$ cat config.mk
export PLATFORM = asap7
export DESIGN_NAME = pipe_hazard_ctrl
export DESIGN_NICKNAME = d
export VERILOG_FILES = /design/src/rtl/pipe_hazard_ctrl.sv
export SDC_FILE = /design/constraint.sdc
export NUM_CORES = 1
export LEC_CHECK = 0
export BUFFER_PORTS_ARGS = -buffer_cell BUFx2_ASAP7_75t_R
export CELL_PAD_IN_SITES_DETAIL_PLACEMENT = 1
export CELL_PAD_IN_SITES_GLOBAL_PLACEMENT = 1
export CORE_MARGIN = 2.5
export CORE_UTILIZATION = 44
export CORNER = TC
export DETAILED_ROUTE_END_ITERATION = 12
export PLACE_DENSITY = 0.93
export RECOVER_POWER = 100
export SLEW_MARGIN = 40
export SYNTH_ARGS = -nofsm -noshare
export SYNTH_HDL_FRONTEND = slang
export SYNTH_SLANG_ARGS = --single-unit
$ cat constraint.sdc
# times in ps, capacitances in fF
create_clock -name i_clk -period 400 [get_ports i_clk]
set_input_delay 20 -clock i_clk [delete_from_list [all_inputs] [get_ports i_clk]]
set_output_delay 20 -clock i_clk [all_outputs]
set_load 1 [all_outputs]
$ cat src/rtl/pipe_hazard_ctrl.sv
// Pipeline hazard controller: scoreboard-based RAW stall, taken-branch flush,
// fetch-wait hold and a saturating bubble counter.
// Optional build macro HAZARD_FORWARD_EN: with EX/WB forwarding present, only
// issued loads mark their destination pending.
module pipe_hazard_ctrl #(
  parameter int unsigned FLUSH_CYCLES = 2
) (
  input  logic        i_clk,
  input  logic        i_reset_n,
  input  logic        i_id_valid,
  input  logic [2:0]  i_id_rx,
  input  logic [2:0]  i_id_ry,
  input  logic        i_id_rd_x,
  input  logic        i_id_rd_y,
  input  logic        i_id_wr,
  input  logic        i_id_is_ld,
  input  logic        i_wb_valid,
  input  logic        i_wb_wr,
  input  logic [2:0]  i_wb_rx,
  input  logic        i_ex_br_taken,
  input  logic        i_imem_ready,
  output logic        o_pc_en,
  output logic        o_if_id_en,
  output logic        o_if_id_flush,
  output logic        o_id_ex_bubble,
  output logic [7:0]  o_pending,
  output logic [1:0]  o_state,
  output logic [15:0] o_stall_cnt
);

  typedef enum logic [1:0] {
    StFill  = 2'd0,
    StRun   = 2'd1,
    StStall = 2'd2,
    StFlush = 2'd3
  } state_e;

  localparam logic [1:0] FlushLoad = 2'(FLUSH_CYCLES - 1);

  state_e      r_state, w_state_d;
  logic [1:0]  r_flush_cnt, w_flush_cnt_d;
  logic [7:0]  r_pending, w_pending_d, w_pending_clr;
  logic [15:0] r_stall_cnt, w_stall_cnt_d;
  logic        w_hazard, w_active, w_issue, w_sets;

  // Retiring writer clears its bit first; the RF writes through, so hazard
  // detection sees the cleared scoreboard in the same cycle.
  always_comb begin
    w_pending_clr = r_pending;
    if (i_wb_valid && i_wb_wr) w_pending_clr[i_wb_rx] = 1'b0;
  end

  assign w_hazard = i_id_valid & ((i_id_rd_x & w_pending_clr[i_id_rx]) |
                                  (i_id_rd_y & w_pending_clr[i_id_ry]));
  assign w_active = (r_state == StRun) || (r_state == StStall);
  assign w_issue  = i_id_valid & w_active & ~w_hazard & ~i_ex_br_taken & i_imem_ready;

`ifdef HAZARD_FORWARD_EN
  // ALU results are forwarded; only load data arrives too late.
  assign w_sets = w_issue & i_id_wr & i_id_is_ld;
`else
  logic w_unused_is_ld;
  assign w_unused_is_ld = i_id_is_ld;
  assign w_sets = w_issue & i_id_wr;
`endif

  // Scoreboard next state: set of a new writer wins over same-cycle clear.
  always_comb begin
    w_pending_d = w_pending_clr;
    if (w_sets) w_pending_d[i_id_rx] = 1'b1;
  end

  // Next-state and control outputs; reset overrides the enables combinationally.
  always_comb begin
    w_state_d      = r_state;
    w_flush_cnt_d  = r_flush_cnt;
    o_pc_en        = 1'b0;
    o_if_id_en     = 1'b0;
    o_if_id_flush  = 1'b0;
    o_id_ex_bubble = 1'b1;
    unique case (r_state)
      StFill: begin
        o_pc_en    = 1'b1;
        o_if_id_en = 1'b1;
        w_state_d  = StRun;
      end
      StRun, StStall, StFlush: begin
        if (i_ex_br_taken) begin
          o_pc_en       = 1'b1;
          o_if_id_en    = 1'b1;
          o_if_id_flush = 1'b1;
          w_flush_cnt_d = FlushLoad;
          w_state_d     = (FLUSH_CYCLES > 1) ? StFlush : StRun;
        end else if (r_state == StFlush) begin
          o_pc_en    = i_imem_ready;
          o_if_id_en = i_imem_ready;
          w_flush_cnt_d = (r_flush_cnt == 2'd0) ? 2'd0 : r_flush_cnt - 2'd1;
          if (r_flush_cnt <= 2'd1) w_state_d = StRun;
        end else if (!i_imem_ready) begin
          w_state_d = r_state;
        end else if (w_hazard) begin
          w_state_d = StStall;
        end else begin
          o_pc_en        = 1'b1;
          o_if_id_en     = 1'b1;
          o_id_ex_bubble = ~i_id_valid;
          w_state_d      = StRun;
        end
      end
    endcase
    if (!i_reset_n) begin
      o_pc_en        = 1'b0;
      o_if_id_en     = 1'b0;
      o_if_id_flush  = 1'b1;
      o_id_ex_bubble = 1'b1;
    end
  end

  // Count bubbles inserted while the pipe is running or stalled; saturate.
  always_comb begin
    w_stall_cnt_d = r_stall_cnt;
    if (o_id_ex_bubble && w_active && (r_stall_cnt != 16'hFFFF)) begin
      w_stall_cnt_d = r_stall_cnt + 16'd1;
    end
  end

  // State registers.
  always_ff @(posedge i_clk or negedge i_reset_n) begin
    if (!i_reset_n) begin
      r_state     <= StFill;
      r_flush_cnt <= 2'd0;
      r_pending   <= 8'd0;
      r_stall_cnt <= 16'd0;
    end else begin
      r_state     <= w_state_d;
      r_flush_cnt <= w_flush_cnt_d;
      r_pending   <= w_pending_d;
      r_stall_cnt <= w_stall_cnt_d;
    end
  end

  assign o_pending   = r_pending;
  assign o_state     = r_state;
  assign o_stall_cnt = r_stall_cnt;

endmodule

======== Yosys cells after proc, flatten, opt, wreduce, memory -nomap -nowiden ========
Cells that the tools add are included.
cells by class
  add/subtract/negate cells ............... 2
  $lt $le $gt $ge ......................... 6
  eq/ne operators ......................... 6
  multiplexer cells ....................... 34
  bitwise operators ....................... 15
  reduce and logical (&&, ||, !) cells .... 12
operators by type and width
  operator                                                           count
  2-to-1 mux 1 bit                                                   18
  adder 16 x 1 -> 16 bit, second input constant                      1
  2-to-1 mux 2 bit                                                   8
  2-to-1 mux 8 bit                                                   2
  != test 16 bit, second input constant                              1
  less-than comparator 3 x 4 -> 1 bit, second input constant         3
  bitwise AND 1 bit                                                  8
  bitwise AND 8 bit                                                  1
  != test 4 bit, second input constant                               2
  NOT 8 bit                                                          1
  OR 8 bit                                                           1
  binary-select mux 1 bit (select 3 bit)                             2
  demux 1 bit (select 3 bit)                                         2
  greater-or-equal comparator 3 x 1 -> 1 bit, second input constant  2
  logical AND 1 bit                                                  5
  == test 2 bit, second input constant                               2
  logical NOT 2 bit                                                  2
  case mux 2 bit (2 select lines)                                    1
  AND reduction 2 bit                                                2
  NOT 1 bit                                                          3
  OR reduction 3 bit                                                 1
  == test 2 x 1 -> 1 bit, second input constant                      1
  less-or-equal comparator 2 x 1 -> 1 bit, second input constant     1
  case mux 1 bit (2 select lines)                                    1
  other kinds (4)                                                    4
word-level totals
  bits in registers ....................... 28
  input port bits ......................... 20
  output and inout bits ................... 30
  logic and storage cells ................. 79

======== Longest topological paths before layout ========
  word-level depth ........................ 20
  gate-level depth with buffers ........... 10
  depth with buffers taken out ............ 7

======== Worst setup path after synthesis ========
OpenSTA, ideal clock, no wires.
  kind .................................... register to register
  from .................................... register r_stall_cnt[0], in the netlist o_stall_cnt[0]
  to ...................................... register r_stall_cnt[13], in the netlist o_stall_cnt[13]
  setup time .............................. 28.3 ps
  data arrival time ....................... 319.1 ps
  data required time ...................... 371.7 ps
  setup slack ............................. 52.6 ps
  cell stages (with the launch flop) ...... 8
  path through ............................ DFFASRHQNx1 -> OR5x1 -> OR4x1 -> OR3x1 -> OR4x1 -> INVx1 -> AND3x1 -> XNOR2x1
between the ends
  word-level cells in the longest chain between the ends .. 2
  elaborated cells on any way between the ends .. 3
ends and longest elaborated chain
  element                                                         RTL line  source
  start: declaration                                              43        logic [15:0] r_stall_cnt, w_stall_cnt_d;
  start signal: assignment                                        138       r_stall_cnt <= w_stall_cnt_d;
  branches (longest 2 deep; another with adder 16 x 1 -> 16 bit)  -
Parallel ways; which one is timed is not known.
A chain may end at the register's enable or synchronous reset.

======== Final worst setup path ========
  from .................................... register r_state[1], in the netlist o_state[1]
  to ...................................... output port o_id_ex_bubble
between the ends
  word-level cells in the longest chain between the ends .. 5
  elaborated cells on any way between the ends .. 8
ends and longest elaborated chain
  element                   RTL line  source
  start: declaration        40        state_e r_state, w_state_d;
  start signal: assignment  130       r_state <= StFill;
  start signal: assignment  135       r_state <= w_state_d;
  == test 2 bit             81, 94
  2-to-1 mux 1 bit          94        end else if (r_state == StFlush) begin
  2-to-1 mux 1 bit          88        if (i_ex_br_taken) begin
  2-to-1 mux 1 bit *        81        unique case (r_state)
  2-to-1 mux 1 bit *        111       if (!i_reset_n) begin
  end: declaration          25        output logic o_id_ex_bubble,
Every way passes the cells marked *; elsewhere a longest branch is shown, timed or not.

==> key figures <==
Drt
  • DRT iter0 DRCs: 74
  • Antenna-violating nets left: 0
  • Residual DRC: 0
  • Total wire length: around 710 um
  • TritonRoute pass-1 iters: 2
  • Total number of vias: roughly 2300
  • Vias per cell: ~6.4
  • WL/cell: approximately 1.9 um

Yosys
  • Syn Inst Count: 228
  • Largest family of logic cells by synthesized area: simple AND/OR/NAND/NOR gates
  • Netlist Area Pre-Place: between 30 and 40 sq um
  • Post-synthesis compound-gate area fraction: 21.1%
  • Ys flop type: DFFASRHQNx1
  • Synth Register Bits: 28
  • Top cell type's share of synthesized area: a little over a third
  • Cell with the most instances after synthesis: INVx1
  • Xor-xnor portion of the synthesized cell area: 7.22%
  • Post-synthesis adder-cell area fraction: 0%
  • Largest cells by area after synthesis: DFFASRHQNx1 35%, INVx1 6.8%, AO21x1 5.2%
  • Syn_area_per_cell: 0.133 sq um
  • FFs w/ async S/R, synth: 100%
  • Largest area contributor in the netlist: DFFASRHQNx1
  • Sequential share of the synthesized area: 35.0%
  • Simple-gate area share of the yosys netlist: between 20% and 30%
  • Yosys warns: 1
  • Unique masters post-synth: 40
  • Top cells by count, synth: 47 x INVx1, 28 x DFFASRHQNx1, 18 x AO21x1, 11 x AND3x1, 11 x NOR2x1

Clocking
  • CTS Buffer Depth: 2
  • Sinks on Clock Net: 28
  • Root buffer cell: BUFx2
  • Worst-skew pair later-pin latency: 54 ps
  • Total setup buffers inserted after CTS: 0
  • H-Tree Depth: 1
  • CTS tree: built
  • Cts bufs inserted: 3
  • Clock Pin Slew Worst Setup and Hold Paths: 50 ps

Placed design
  • Hpwl dp: slightly below 600 um
  • Placed Area: approximately 36 sq um
  • IO buf count: 48
  • Gpl congestion: approximately 0.55

Critical path
  • Crit path launch: o_state[1]$_DFFE_PN0P_
  • CP endpoint kind: output port
  • Bufs and invs on worst path: 2
  • Reg2Reg Depth: 7
  • CP cell instances: XOR2x1 > AND3x1 > NAND2x1 > AO21x1 > OR4x1 > BUFx3 > BUFx2
  • Max incr delay on CP: approximately 75 ps
  • CP Depth: 7
  • WS Path Type: flop to output port
  • Worst EP required: between 300 and 400 ps
  • Critical path arrival: 349 ps
  • Reg-to-Reg Start: o_stall_cnt[4]$_DFFE_PN0P_
  • Startpoint Class: flop
  • Delay-heaviest family, CP: simple AND/OR/NAND/NOR gates
  • Slowest-stage cell, CP: DFFASRHQNx1
  • CP max FO: 17

Global route
  • Grt total ovfl: 0
  • Pin count of the biggest net entering global routing: 30
  • First-pass GRT wire length: approximately 1100 um
  • Number of global-route vias before repair: ~2300
  • GRT Total Usage: under 10%

STA
  • Setup-failing EPs final: 0
  • RSZ-0062 raised after global routing: false
  • Max Clk Rate: ~2700 MHz
  • Worst-margin pin slew: about 130 ps
  • Final worst path period share: 92.2%
  • Final Hold Viols: 0
  • Setup TNS: 0 ps
  • Max-slew headroom at the worst pin: between 60% and 70%
  • Fin. max-slew vios: 0
  • Skew final: about 5.4 ps
  • Final worst path period need: ~370 ps

Die
  • Height of the chip: ~13 um
  • Row count: 29
  • Initial Util: between 40% and 50%
  • I/O pin count: 50
  • Core Box Area: about 64 sq um
  • Die width: about 13 um
  • Die area: roughly 180 sq um

Power
  • Peak supply drop: roughly 1.7 mV
  • Leakage Power: 25.5 nW
  • Final Total Pwr: 0.000269 W
  • Pwr dens: 7410 nW/um^2

Layout
  • Multi-input combinational cell area: approximately 16 sq um
  • P&R area growth vs syn: 19.9%
  • Layout net count: roughly 330
  • Share of layout cells above drive strength 1: between 30% and 40%
  • Number of fill cells: about 500
  • N_diodes: 0
  • Flip-flop and latch area: 10.6 sq um
  • Final instance area: 36.3 sq um

Run status
  • Status: completed

Worst hold path
  • Worst Hold Class: primary input to flop
  • Hold Crit Start: i_id_rd_x
  • Cells on Worst Hold Path: 4

Run
  • MaxCap Viol Count: 0
-- cell usage in the layout, fill, tap and decap left out, drive strengths merged, types with 2 or more instances in the layout --
master | synthesis | routed
AND2 | 8 | 8
AND3 | 13 | 13
AND4 | 5 | 5
AO21 | 18 | 18
AO221 | 2 | 2
AO31 | 2 | 2
AO32 | 3 | 3
AOI21 | 6 | 6
AOI211 | 2 | 2
BUF | 11 | 63
DFFASRHQN | 28 | 28
INV | 47 | 48
NAND2 | 9 | 9
NAND3 | 2 | 2
NOR2 | 11 | 11
OA211 | 4 | 4
OA31 | 5 | 5
OAI21 | 3 | 3
OR2 | 6 | 6
OR3 | 10 | 10
OR4 | 9 | 9
OR5 | 3 | 3
TIEHI | 1 | 28
XNOR2 | 11 | 11
XOR2 | 2 | 2
-- metrics by stage --
| stage | worst slack (ps) | cells | hold slack, ps | util [%] |
|---|---|---|---|---|
| 6_report | 31.3 | 366 | 4.23 | 56.5 |
| 5_1_grt | 18.3 | 366 | 4.61 | 56.5 |
| 4_1_cts | 27.4 | 364 | 0.310 | 56.6 |
| 3_5_place_dp | 47.4 | 355 | 54.2 | 55.6 |
| 3_3_place_gp | 50.3 | 355 | 54.0 | 55.6 |
| 2_1_floorplan | 52.6 | 255 | -1.16 | - |
-- routing by layer --
layer	vias up	global-route usage, %	wire, um
M7	-	0	0
M6	0	0	0
M5	0	1.15	26
M4	26	2.51	87
M3	146	9.96	345
M2	1267	9.89	250
M1	889	-	-
-- registers in the layout, summed over array words and instances (netlist names) --
name,count
o_pending,8
o_stall_cnt,16
r_flush_cnt,2
o_state,2
-- final timing paths --
| path | to | slack [ps] |
|---|---|---|
| worst max-delay path | o_id_ex_bubble | 31 |
| worst min-delay path | o_state[1]$_DFFE_PN0P_ | 4 |
| worst min register to register | o_stall_cnt[4]$_DFFE_PN0P_ | 62 |
| worst max register to register | o_stall_cnt[13]$_DFFE_PN0P_ | 41 |
| min in group asynchronous | o_pending[3]$_DFF_PN0_ | 28 |
| max in group asynchronous | o_pending[6]$_DFF_PN0_ | 340 |
-- power breakdown --
group          internal [W]  total [W]  leakage [nW]  switching (W)
Sequential        0.0000949   0.000116          4.77      0.0000206
Clock            0.00000896  0.0000352         0.281      0.0000263
Combinational     0.0000607   0.000119          20.4      0.0000579
Total              0.000165   0.000269          25.5       0.000105
-- worst register-to-register path, stage by stage (launching register included) --
cell	delay, ps
DFFASRHQNx1	81
OR5x1	61
OR4x1	45
OR3x1	36
OR4x1	39
INVx1	17
AND3x1	36
XNOR2x1	25
-- area by class of cell --
class | count | share of cell area (%)
clock buffers | 3 | 0.602
multi-input cells | 141 | 44.2
clock inverters | 1 | 0.201
well taps | 58 | 4.65
inverters | 47 | 5.66
repair buffers | 60 | 12.1
tie cells | 28 | 3.37
flip-flops and latches | 28 | 29.2
-- logic make-up after synthesis --
group	count (synthesis)
AO/OA/AOI/OAI	50
XOR/XNOR	13
buffers and inverters	58
flip-flops	28
other	1
AND/OR/NAND/NOR	78
-- timing repair --
item                                   4_1_cts  5_1_grt
endpoints found under the hold margin       33        3
hold buffers                                 5        2
resized for setup                            0        0
No activity file was read; power rests on OpenSTA's default activity.
